### src/rtl/piso_serializer.sv
// piso_serializer: parallel-in / serial-out converter with a valid/ready input
// handshake and a framed serial output (dout_first / dout_last markers).
// A new word may be accepted while the last bit of the previous one is on
// dout, so consecutive words stream out with no idle gap between them.
module piso_serializer #(
    parameter int WIDTH     = 8,
    parameter bit MSB_FIRST = 1'b1
) (
    input  logic             clk,
    input  logic             reset_n,
    input  logic [WIDTH-1:0] din,
    input  logic             din_valid,
    output logic             din_ready,
    input  logic             flush,
    output logic             dout,
    output logic             dout_valid,
    output logic             dout_first,
    output logic             dout_last,
    output logic             busy
);

    localparam int            CW   = (WIDTH > 1) ? $clog2(WIDTH) : 1;
    localparam logic [CW-1:0] LAST = CW'(WIDTH - 1);
    localparam logic [CW-1:0] ONE  = CW'(1);

    typedef enum logic {
        IDLE  = 1'b0,
        SHIFT = 1'b1
    } state_t;

    state_t           state;
    logic [WIDTH-1:0] sreg;
    logic [CW-1:0]    cnt;

    logic             cnt_last;
    logic             accept;
    logic [WIDTH-1:0] sreg_shifted;

    // Shift one position toward the output end, zero filling the vacated bit.
    generate
        if (MSB_FIRST) begin : g_msb
            assign sreg_shifted = {sreg[WIDTH-2:0], 1'b0};
        end else begin : g_lsb
            assign sreg_shifted = {1'b0, sreg[WIDTH-1:1]};
        end
    endgenerate

    assign cnt_last = (cnt == LAST);

    // Ready while empty or while the final bit of the current word is out;
    // held low during reset and whenever a flush is requested.
    assign din_ready = reset_n && !flush && ((state == IDLE) || cnt_last);
    assign accept    = din_valid && din_ready;

    // Output decode straight from the state registers, all zero in IDLE.
    assign busy       = (state == SHIFT);
    assign dout_valid = busy;
    assign dout       = busy && (MSB_FIRST ? sreg[WIDTH-1] : sreg[0]);
    assign dout_first = busy && (cnt == '0);
    assign dout_last  = busy && cnt_last;

    // Control FSM with shift register and bit counter; flush overrides accept.
    always_ff @(posedge clk or negedge reset_n) begin
        if (!reset_n) begin
            state <= IDLE;
            cnt   <= '0;
            sreg  <= '0;
        end else if (flush) begin
            state <= IDLE;
            cnt   <= '0;
            sreg  <= '0;
        end else begin
            case (state)
                IDLE: begin
                    if (accept) begin
                        state <= SHIFT;
                        cnt   <= '0;
                        sreg  <= din;
                    end
                end
                SHIFT: begin
                    if (!cnt_last) begin
                        cnt  <= cnt + ONE;
                        sreg <= sreg_shifted;
                    end else if (accept) begin
                        cnt  <= '0;
                        sreg <= din;
                    end else begin
                        state <= IDLE;
                        cnt   <= '0;
                        sreg  <= '0;
                    end
                end
                default: begin
                    state <= IDLE;
                    cnt   <= '0;
                    sreg  <= '0;
                end
            endcase
        end
    end

endmodule

### config.mk
export PLATFORM = asap7
export DESIGN_NAME = piso_serializer
export DESIGN_NICKNAME = d
export VERILOG_FILES = /design/src/rtl/piso_serializer.sv
export SDC_FILE = /design/constraint.sdc
export NUM_CORES = 1
export LEC_CHECK = 0
export BUFFER_PORTS_ARGS = -buffer_cell BUFx2_ASAP7_75t_R
export CAP_MARGIN = 20
export CORE_MARGIN = 1
export CORE_UTILIZATION = 35
export CORNER = BC
export CTS_BUF_LIST = BUFx8_ASAP7_75t_R BUFx16f_ASAP7_75t_R
export CTS_CLUSTER_SIZE = 16
export DETAILED_ROUTE_END_ITERATION = 6
export HOLD_SLACK_MARGIN = 15.0
export SLEW_MARGIN = 20
export SYNTH_ARGS = -nofsm -noshare
export SYNTH_HDL_FRONTEND = slang
export SYNTH_SLANG_ARGS = --single-unit
### constraint.sdc
# times in ps, capacitances in fF
create_clock -name clk -period 365 [get_ports clk]
set_clock_uncertainty 10 [all_clocks]
set_input_delay 36.5 -clock clk [delete_from_list [all_inputs] [get_ports clk]]
set_output_delay 36.5 -clock clk [all_outputs]
set_load 2 [all_outputs]
### asap7_excerpts/config.mk
# Some lines of asap7/config.mk
# The design's config.mk overrides what is set with ?=.
export DONT_USE_CELLS          = *x1p*_ASAP7* *xp*_ASAP7*
export DONT_USE_CELLS          += SDF* ICG*
export MIN_ROUTING_LAYER       ?= M2
export MIN_CLK_ROUTING_LAYER   ?= M4
export MAX_ROUTING_LAYER       ?= M7
### asap7_excerpts/tech.lef
# Some lines of asap7/lef/asap7_tech_1x_201209.lef
LAYER M2
  TYPE ROUTING ;
  DIRECTION HORIZONTAL ;
  WIDTH 0.018 ;
  PITCH 0.045 0.036 ;
END M2
LAYER M3
  TYPE ROUTING ;
  DIRECTION VERTICAL ;
  PITCH 0.036 ;
  WIDTH 0.018 ;
END M3
LAYER M4
  TYPE ROUTING ;
  DIRECTION HORIZONTAL ;
  PITCH 0.048 ;
  WIDTH 0.024 ;
END M4
LAYER M5
  TYPE ROUTING ;
  DIRECTION VERTICAL ;
  PITCH 0.048 ;
  WIDTH 0.024 ;
END M5
LAYER M6
  TYPE ROUTING ;
  DIRECTION HORIZONTAL ;
  PITCH 0.064 ;
  WIDTH 0.032 ;
END M6
LAYER M7
  TYPE ROUTING ;
  DIRECTION VERTICAL ;
  PITCH 0.064 ;
  WIDTH 0.032 ;
  TYPE ROUTING ;
  DIRECTION VERTICAL ;
END M7
# Some lines of asap7/lef/asap7sc7p5t_28_R_1x_220121a.lef
SITE asap7sc7p5t
  CLASS CORE ;
  SIZE 0.054 BY 0.270 ;
END asap7sc7p5t
### asap7_excerpts/setRC.tcl
# Some lines of asap7/setRC.tcl
# Resistance in kohm and capacitance in fF, per um of wire. Final timing uses extracted values instead.
set_layer_rc -layer M2 -resistance 4.62311E-02 -capacitance 1.84542E-01
set_layer_rc -layer M3 -resistance 3.63251E-02 -capacitance 1.53955E-01
set_layer_rc -layer M4 -resistance 2.03083E-02 -capacitance 1.89434E-01
set_layer_rc -layer M5 -resistance 1.93005E-02 -capacitance 1.71593E-01
set_layer_rc -layer M6 -resistance 1.18619E-02 -capacitance 1.76146E-01
set_layer_rc -layer M7 -resistance 1.25311E-02 -capacitance 1.47030E-01
set_wire_rc -signal -resistance 3.23151E-02 -capacitance 1.73323E-01
set_wire_rc -clock -resistance 5.13971E-02 -capacitance 1.44549E-01
### asap7_excerpts/cells.lib
/* Excerpt of the cell library that the flow read, with its values unchanged. It holds, for a
   selection of cell families, the type with the most instances after synthesis of the first run. It
   also covers part of the worst setup path after layout of the first run. Some of that path's arcs
   have their delay table, with only the index points near the path's slews and loads. The other
   tables are samples, cut to their first index points. Units and nominal conditions, the same in
   each file, are given once. Other cells, attributes and tables are omitted. */
/* asap7/lib/NLDM/asap7sc7p5t_AO_RVT_FF_nldm_211120.lib.gz */
library (asap7sc7p5t_AO_RVT_FF_nldm_211120) {
  delay_model : table_lookup;
  capacitive_load_unit (1,ff);
  leakage_power_unit : "1pW";
  time_unit : "1ps";
  voltage_unit : "1V";
  input_threshold_pct_fall : 50;
  input_threshold_pct_rise : 50;
  nom_temperature : 0;
  nom_voltage : 0.77;
  output_threshold_pct_fall : 50;
  output_threshold_pct_rise : 50;
  slew_lower_threshold_pct_fall : 10;
  slew_lower_threshold_pct_rise : 10;
  slew_upper_threshold_pct_fall : 90;
  slew_upper_threshold_pct_rise : 90;
  operating_conditions (PVT_0P77V_0C) {
    process : 1;
    temperature : 0;
    voltage : 0.77;
  }
  power_lut_template (power_template_7x7_x1) {
    variable_1 : input_transition_time;
    variable_2 : total_output_net_capacitance;
  }
  cell (AO222x2_ASAP7_75t_R) {
    area : 0.17496;
    leakage_power () {
      value : 140.366;
    }
    pin (Y) {
      direction : output;
      function : "(A1 * A2) + (B1 * B2) + (C1 * C2)";
      internal_power () {
        related_pin : "C2";
        when : "(!A1 * !A2 * !B1 * !B2 * C1)";
        rise_power (power_template_7x7_x1) {
          index_1 ("5, 10");
          index_2 ("1.44, 2.88");
          values ( \
            "0.223558, 0.2318", \
            "0.218839, 0.226935" \
          );
        }
      }
    }
    pin (A1) {
      direction : input;
      capacitance : 0.612009;
    }
    pin (A2) {
      direction : input;
      capacitance : 0.577875;
    }
    pin (B1) {
      direction : input;
      capacitance : 0.608173;
    }
    pin (B2) {
      direction : input;
      capacitance : 0.561761;
    }
    pin (C1) {
      direction : input;
      capacitance : 0.652363;
    }
    pin (C2) {
      direction : input;
      capacitance : 0.609353;
    }
  }
}
/* asap7/lib/NLDM/asap7sc7p5t_INVBUF_RVT_FF_nldm_220122.lib.gz */
library (asap7sc7p5t_INVBUF_RVT_FF_nldm_211120) {
  lu_table_template (delay_template_7x7_x1) {
    variable_1 : input_net_transition;
    variable_2 : total_output_net_capacitance;
  }
  cell (BUFx2_ASAP7_75t_R) {
    area : 0.0729;
    pin (Y) {
      direction : output;
      function : "A";
      timing () {
        related_pin : "A";
        timing_sense : positive_unate;
        timing_type : combinational;
        cell_fall (delay_template_7x7_x1) {
          index_1 ("5, 10, 20, 40");
          index_2 ("1.44, 2.88, 5.76");
          values ( \
            "13.3951, 15.6055, 19.421", \
            "15.033, 17.2451, 21.0313", \
            "18.1586, 20.3794, 24.1683", \
            "22.9131, 25.2633, 29.1814" \
          );
        }
      }
    }
    pin (A) {
      direction : input;
      capacitance : 0.577042;
    }
  }
  cell (INVx1_ASAP7_75t_R) {
    area : 0.04374;
    leakage_power () {
      value : 32.6162;
    }
    pin (Y) {
      direction : output;
      function : "!A";
    }
    pin (A) {
      direction : input;
      capacitance : 0.683716;
    }
  }
}
/* asap7/lib/NLDM/asap7sc7p5t_OA_RVT_FF_nldm_211120.lib.gz */
library (asap7sc7p5t_OA_RVT_FF_nldm_211120) {
  lu_table_template (delay_template_7x7_x1) {
    variable_1 : input_net_transition;
    variable_2 : total_output_net_capacitance;
  }
  cell (OA211x2_ASAP7_75t_R) {
    area : 0.11664;
    pin (Y) {
      direction : output;
      function : "(A1 * B * C) + (A2 * B * C)";
      timing () {
        related_pin : "A2";
        timing_sense : positive_unate;
        timing_type : combinational;
        cell_fall (delay_template_7x7_x1) {
          index_1 ("10, 20, 40");
          index_2 ("1.44, 2.88");
          values ( \
            "23.5575, 26.3436", \
            "26.6167, 29.4031", \
            "32.2548, 35.0184" \
          );
        }
      }
    }
    pin (A1) {
      direction : input;
      capacitance : 0.541166;
    }
    pin (A2) {
      direction : input;
      capacitance : 0.570419;
    }
    pin (B) {
      direction : input;
      capacitance : 0.437017;
    }
    pin (C) {
      direction : input;
      capacitance : 0.447261;
    }
  }
}
/* asap7/lib/NLDM/asap7sc7p5t_SIMPLE_RVT_FF_nldm_211120.lib.gz */
library (asap7sc7p5t_SIMPLE_RVT_FF_nldm_250407) {
  lu_table_template (delay_template_7x7) {
    variable_1 : input_net_transition;
    variable_2 : total_output_net_capacitance;
  }
  cell (NOR3x2_ASAP7_75t_R) {
    area : 0.2916;
    pin (Y) {
      direction : output;
      function : "(!A * !B * !C)";
      timing () {
        related_pin : "B";
        timing_sense : negative_unate;
        timing_type : combinational;
        cell_fall (delay_template_7x7) {
          index_1 ("40, 80, 160");
          index_2 ("1.44, 2.88, 5.76");
          values ( \
            "16.1095, 18.8901, 23.7574", \
            "21.0104, 24.6634, 30.8575", \
            "28.0454, 32.6831, 40.75" \
          );
        }
      }
    }
    pin (A) {
      direction : input;
      capacitance : 2.90047;
    }
    pin (B) {
      direction : input;
      capacitance : 2.83544;
    }
    pin (C) {
      direction : input;
      capacitance : 2.63188;
    }
  }
}
/* asap7/lib/NLDM/asap7sc7p5t_SEQ_RVT_FF_nldm_220123.lib */
library (asap7sc7p5t_SEQ_RVT_FF_nldm_220123) {
  lu_table_template (delay_template_7x7) {
    variable_1 : input_net_transition;
    variable_2 : total_output_net_capacitance;
  }
  power_lut_template (passive_power_template_7x1) {
    variable_1 : input_transition_time;
  }
  cell (DFFASRHQNx1_ASAP7_75t_R) {
    area : 0.37908;
    leakage_power () {
      value : 190.671;
    }
    pin (QN) {
      direction : output;
      function : "IQN";
      timing () {
        related_pin : "CLK";
        timing_sense : non_unate;
        timing_type : rising_edge;
        cell_rise (delay_template_7x7) {
          index_1 ("5, 10");
          index_2 ("2.88, 5.76, 11.52");
          values ( \
            "46.3054, 55.9834, 72.4464", \
            "47.8334, 57.5094, 74.0094" \
          );
        }
      }
    }
    pin (CLK) {
      direction : input;
      capacitance : 0.503152;
      internal_power () {
        when : "(!D * !RESETN * !SETN * !QN)";
        rise_power (passive_power_template_7x1) {
          index_1 ("5, 10");
          values ( \
            "0.3345, 0.32966" \
          );
        }
      }
    }
    pin (D) {
      direction : input;
      capacitance : 0.623429;
    }
    pin (RESETN) {
      direction : input;
      capacitance : 0.802909;
    }
    pin (SETN) {
      direction : input;
      capacitance : 1.16446;
    }
    ff (IQN,IQNN) {
      clear : "!SETN";
      clocked_on : "CLK";
      next_state : "!D";
      preset : "!RESETN";
    }
  }
}
* Cells and area after synthesis of the first run, for the excerpt's cell types
** Cells by type
- DFFASRHQNx1 :: number 12, area of all instances 4.549 µm²
- INVx1 :: number 11, area of all instances 0.481 µm²
- AO222x2 :: number 7, area of all instances 1.225 µm²
- OA211x2 :: number 2, area of all instances 0.233 µm²
- NOR3x2 :: number 1, area of all instances 0.292 µm²
- BUFx2 :: number 1, area of all instances 0.073 µm²
- other types (16) :: number 20, area of all instances 2.085 µm²
- total :: number 54, area of all instances 8.938 µm²

* Cell delays on the worst setup path of the routed design of the first run
Loads are pin plus wire capacitance. Wire resistance can move a delay away from a plain table lookup.
** Start of the path
- Kind :: register to output
- Launch clock arrival :: 32.0 ps
** Arcs
- DFFASRHQNx1 :: timing arc CLK -> QN, transitions rise -> rise, wire delay to the input 0.0 ps, slew at the input 8.7 ps, load capacitance 6.71 fF, arc delay 59.6 ps, arrival at the output 91.6 ps
- NOR3x2 :: timing arc B -> Y, transitions rise -> fall, wire delay to the input 0.5 ps, slew at the input 50.5 ps, load capacitance 3.72 fF, arc delay 21.8 ps, arrival at the output 114.0 ps
- OA211x2 :: timing arc A2 -> Y, transitions fall -> fall, wire delay to the input 0.4 ps, slew at the input 25.2 ps, load capacitance 1.37 fF, arc delay 27.9 ps, arrival at the output 142.2 ps
- BUFx2 :: timing arc A -> Y, transitions fall -> fall, wire delay to the input 0.1 ps, slew at the input 10.9 ps, load capacitance 2.21 fF, arc delay 16.4 ps, arrival at the output 158.8 ps
** End of the path
- Arrival time :: 158.9 ps
- Data required time :: 318.5 ps
- Path slack :: 159.6 ps

==> summary.txt, run 1 <==
status: finished, final reports clean
Vias: 677
Arr. time, crit path: 159 ps
worst-skew pair later-pin latency: 32 ps
ant diodes: 0
# IOs: 18
Synth-to-Final Area Change: 43.4%
full die area: 49.7 um2
crit end category: output pin
Port Buffers: 17
maximum vdd ir drop: 0.00525 V
critical path's largest stage delay: 60 ps
vias per cell: 5.25
Initial Util: 0.366
DRT Pass-1 Iters: 4
hold_ws: 21.7 ps
final setup fails: 0
DRT Wirelength: 159 um
final core occ: 0.525
area share of the largest cell type after synthesis: 0.509
FF-to-FF setup slack: 192 ps
fraction of layout cells with a size suffix above 1: 0.527
number of global-route vias before repair: 695
ANT nets after route: 0
critical path depth in cells: 3
CP max FO: 6
HPWL Detailed: 119 um
Remaining Overflow, GRT: 0
fin nets: 106
slowest CP cell: DFFASRHQNx1
Post-DP Area: 11.3 um2
post_cts resized: 0
die width: 7.05 um
worst r2r src: busy$_DFF_PN0_
H-tree Lvls: 1
Post-synth ARST share: 1.00
crit path to: din_ready
first-pass GRT wire length: 280 um
Design Area, Final: 12.8 um2
Critical Path Source: cnt[0]$_DFFE_PN0P_
postcts setup bufs: 0
Critical Path Start Type: flip-flop
Worst R2R Path Depth: 4
Num CTS Buffers: 3
cell area after synthesis: 8.94 um2
Final Hold Fails: 0
Slew Viols, Final: 0
Top FF cell, synth: DFFASRHQNx1
Pwr Total: 0.124 mW
CP required: 319 ps
drc violations: 0
leakage: 5.64 nW
Avg WL per Cell: 1.23 um
core box area: 24.4 um2
Hold Crit Class: input pin to flip-flop
WP buf/inv: 1
most frequent cell after synthesis: DFFASRHQNx1
critical path type: flip-flop to output pin
chip height: 7.05 um
cts hold-fix bufs: 11
CTS sink cnt: 12
actual transition at the worst max-transition pin: 54.6 ps
clock tree root driver cell: BUFx8
fmax: 4.87 GHz
clock buffer depth: 2
cell chain of the critical path: NOR3x2, OA211x2, BUFx2
Iter 0 DRT Violations: 46
gr usage total: 0.0448
Mapped Cells: 54
period utilization: 0.563
sequential area share after synthesis: 0.509
final setup TNS: 0 ps
Max-Cap Viols: 0
M4 Routed Length: 16 um
post-synth top area cell: DFFASRHQNx1
fin crit period: 205 ps
placer congestion estimate: 0.478
reg-to-reg endpoint: sreg[0]$_DFFE_PN0P_
Avg Inst Size Synth: 0.166 um2
count of different cell masters after synthesis: 22
RSZ-0062 raised after global routing: no
CTS tree: done
# rows: 18
DR WL M3: 77 um
power per cell area: 9690 nW/um2
synth top area cells: DFFASRHQNx1 51%, AO222x2 14%, INVx1 5.4%, NOR3x1 3.6%, NOR3x2 3.3%
synth cell count leaders: 12 x DFFASRHQNx1, 11 x INVx1, 7 x AO222x2
#FFs+latches synth: 12
M2 WL: 58 um
CP delay by family, top: flip-flops
worst hold path cell count: 3
# fillers: 141
pin count of the biggest net entering global routing: 13
Slew HR: 0.829
Yosys Warn Count: 1
Reg clk slew, reported paths: 9 ps
==> report_power, final <==
group	leakage (nW)	total, mW	internal [mW]	switching [mW]
logic	3.79	0.0205	0.0103	0.0102
clock network	0.609	0.0671	0.0493	0.0178
registers	1.23	0.0366	0.0339	0.00271
==> worst reg2reg max path: cells and delay by family, from the launching register on <==
| kind | cells | stage delay (ps) |
|---|---|---|
| DFF | 1 | 61 |
| and+or+nand+nor | 1 | 31 |
| buffers and inverters | 2 | 31 |
| AOI/OAI and AO/OA | 1 | 28 |
==> sequential cells by signal (all words and copies together) (netlist names) <==
| name | flops |
|---|---|
| cnt | 3 |
| busy | 1 |
| sreg | 8 |
==> how the worst min path moves through the flow <==
stage               from             endpoint  slack [ps]
2_1_floorplan    reset_n       busy$_DFF_PN0_          10
3_3_place_gp     reset_n  sreg[4]$_DFFE_PN0P_          31
3_5_place_dp     reset_n  sreg[5]$_DFFE_PN0P_          31
4_1_cts        din_valid  sreg[0]$_DFFE_PN0P_          21
5_1_grt        din_valid  sreg[0]$_DFFE_PN0P_          22
6_report       din_valid  sreg[0]$_DFFE_PN0P_          22
==> placed cells by master, fill, tap and decap left out <==
cell          n
TIEHIx1      12
OR4x1         1
DFFASRHQNx1  12
NOR3x1        2
AO32x1        2
OA211x2       2
BUFx8         4
BUFx2        28
NAND2x1       1
AO222x2       7
INVx1        11
AND3x1        1
INVx3         1
OA21x2        1
AND2x2        2
NOR2x1        1
AND4x2        1
AO21x1        1
XOR2x2        1
NOR3x2        1
OR2x2         1
==> area by class of cell <==
| type | count | area, um2 | area share |
|---|---|---|---|
| inverter | 12 | 0.554 | 0.0432 |
| multi-input combinational | 25 | 3.40 | 0.265 |
| tie | 12 | 0.525 | 0.0410 |
| tap | 36 | 1.05 | 0.0819 |
| timing repair buffer | 28 | 2.04 | 0.159 |
| sequential | 12 | 4.55 | 0.355 |
| clock buffer | 4 | 0.700 | 0.0546 |
==> through the flow <==
step | instances | setup WS (ps)
global placement | 114 | 194
global route | 129 | 154
detailed placement | 114 | 194
finish | 129 | 160
CTS | 129 | 159
floorplan | 65 | 203
==> routing by layer <==
metal  share of wire  global-route usage
M6                 0                   0
M3              0.48              0.0784
M7                 0                   0
M5             0.044              0.0171
M2              0.36              0.0959
M4              0.10              0.0317
==> kinds of logic (layout without fill, tap and decap cells) <==
group	after synthesis	in the layout	share of synthesized area
other	1	12	0.00489
AND/OR/NAND/NOR	11	11	0.152
buffers and inverters	16	44	0.106
flip-flops	12	12	0.509
AO/OA/AOI/OAI	13	13	0.210
XOR/XNOR	1	1	0.0179
Note: power is estimated with default switching activity, not from simulation.
==> run 2: changes to the inputs <==
- clock period: 365 -> 166 ps (I/O delays scaled with it)
==> summary.txt, run 2 (synthesis gave the netlist of run 1 again) <==
status: finished, violations left
failing checks: setup timing
Reg clk slew, reported paths: 9 ps (about the same)
CTS tree: done
full die area: 49.7 um2 (unchanged)
Hold Crit Class: input pin to flip-flop
Remaining Overflow, GRT: 0 (unchanged)
Avg WL per Cell: 1.31 um (+6.6%)
Max-Cap Viols: 0 (unchanged)
Iter 0 DRT Violations: 15 (-67%)
max reg flops: 8 (unchanged)
Setup WS pre-CTS: 13.0 ps (-181 ps)
net switching power: 0.0699 mW (+130%)
Worst R2R Path Depth: 4 (unchanged)
Critical Path Start Type: flip-flop
chip height: 7.05 um (unchanged)
# rows: 18 (unchanged)
HPWL Detailed: 129 um (+8.2%)
worst-skew pair later-pin latency: 32 ps (about the same)
first-pass GRT wire length: 326 um (+16%)
fin nets: 128 (+21%)
power per cell area: 18,000 nW/um2 (+85%)
crit end category: output pin
fmax: 5.74 GHz
placer congestion estimate: 0.469 (-1.9%)
Post-DP Area: 11.8 um2 (+3.9%)
RSZ-0062 raised after global routing: yes
worst hold path cell count: 4 (+1)
Critical Path Source: busy$_DFF_PN0_
DRT Wirelength: 197 um (+24%)
Arr. time, crit path: 148 ps (-11 ps)
# fillers: 138 (-2.1%)
hold_ws: 16.7 ps (-5.01 ps)
Synth-to-Final Area Change: 64.4%
die width: 7.05 um (unchanged)
CP max FO: 4 (-2)
final setup fails: 10 (+10)
Num CTS Buffers: 3 (unchanged)
CP required: 139 ps (-179 ps)
period utilization: 1.05
Design Area, Final: 14.7 um2 (+15%)
H-tree Lvls: 1 (unchanged)
fraction of layout cells with a size suffix above 1: 0.623 (+0.0959)
Finished Layout Cells: 150 (+16%)
final core occ: 0.602 (+0.0771)
DRT Pass-1 Iters: 2 (-2)
worst r2r src: busy$_DFF_PN0_
Int Power: 0.194 mW (+110%)
cell chain of the critical path: INVx3, BUFx6f, AND4x2, BUFx3
ANT nets after route: 0 (unchanged)
ant diodes: 0 (unchanged)
actual transition at the worst max-transition pin: 56.1 ps (+1.51 ps)
final setup TNS: -24.0 ps (-24.0 ps)
CTS sink cnt: 12 (unchanged)
Port Buffers: 17 (unchanged)
core box area: 24.4 um2 (unchanged)
logic gate share of total power: 0.253 (+0.088)
slowest CP cell: DFFASRHQNx1
gr usage total: 0.0513 (+0.00649)
pin count of the biggest net entering global routing: 13 (unchanged)
Clock power frac: 0.447 (-0.093)
Slew HR: 0.825 (-0.00472)
critical path's largest stage delay: 55 ps (-5 ps)
maximum vdd ir drop: 0.0111 V (+110%)
number of global-route vias before repair: 792 (+14%)
Vias: 811 (+20%)
most frequent cells in the layout: 35 x BUFx2, 12 x DFFASRHQNx1, 12 x TIEHIx1, 12 x BUFx3, 11 x INVx1
Flop pwr share: 0.300 (+0.005)
slack of the critical path: -8.17 ps (-168 ps)
Initial Util: 0.366 (unchanged)
Final Hold Fails: 0 (unchanged)
Pwr Total: 0.264 mW (+110%)
switching share of power: 0.265 (+0.0176)
fin crit period: 174 ps
# IOs: 18 (unchanged)
leakage: 7.41 nW (+32%)
HP Start: din[5]
dpl cells: 119 (+4.4%)
area of the multi-input gates: 3.46 um2 (+1.7%)
most common cell after layout, fill and taps aside: BUFx2
drc violations: 0 (unchanged)
clock tree root driver cell: BUFx8
Top reg by flops: sreg
Sequential Area: 4.55 um2 (unchanged)
Slew Viols, Final: 0 (unchanged)
vias per cell: 5.41 (+3.0%)
clock buffer depth: 2 (unchanged)
critical path type: flip-flop to output pin
-- run 2: cell type report --
class / count / share of cell area
Sequential cell: 12 / 0.310
Timing Repair Buffer: 50 / 0.275
Inverter: 12 / 0.0377
Tie cell: 12 / 0.0357
Clock buffer: 3 / 0.0357
Multi-Input combinational cell: 25 / 0.235
Tap cell: 36 / 0.0714
-- run 2: worst max-delay path, delay by kind of cell, from the launching register on --
family / cells / cell delay [ps]
DFF: 1 / 55
buffers and inverters: 3 / 38
and+or+nand+nor: 1 / 22
-- run 2: path summary, 6_finish.rpt --
| check | end | slack, ps |
|---|---|---|
| worst max-delay path | dout_first | -8 |
| worst min-delay path | sreg[5]$_DFFE_PN0P_ | 17 |
| worst max register to register | sreg[2]$_DFFE_PN0P_ | -1 |
| worst min register to register | sreg[0]$_DFFE_PN0P_ | 37 |
| max in group asynchronous | cnt[1]$_DFFE_PN0P_ | 111 |
| min in group asynchronous | sreg[4]$_DFFE_PN0P_ | 25 |
-- run 2: metal layers --
| metal | part of all wire | global-route usage | up-vias | wire, um |
|---|---|---|---|---|
| M1 | - | - | 300 | - |
| M2 | 0.36 | 0.106 | 452 | 71 |
| M3 | 0.50 | 0.103 | 43 | 98 |
| M4 | 0.066 | 0.0159 | 16 | 13 |
| M5 | 0.071 | 0.0282 | 0 | 14 |
| M6 | 0 | 0 | 0 | 0 |
| M7 | 0 | 0 | - | 0 |
-- run 2: repair_timing --
| action | in CTS | in global routing |
|---|---|---|
| hold buffers | 24 | 0 |
| resized for setup | 7 | 4 |
| setup endpoints to repair | 3 | 13 |
| setup buffers | 4 | 0 |
| hold endpoints to repair | 23 | 0 |
-- run 2: power by group through the flow --
stage	combinational [mW]	sequential [mW]	clock, mW
after floorplan	0.0311	0.0796	0
after global placement	0.0458	0.0801	0
after detailed placement	0.0459	0.0801	0
after CTS	0.0640	0.0790	0.119
after global routing	0.0694	0.0795	0.124
final	0.0667	0.0792	0.118
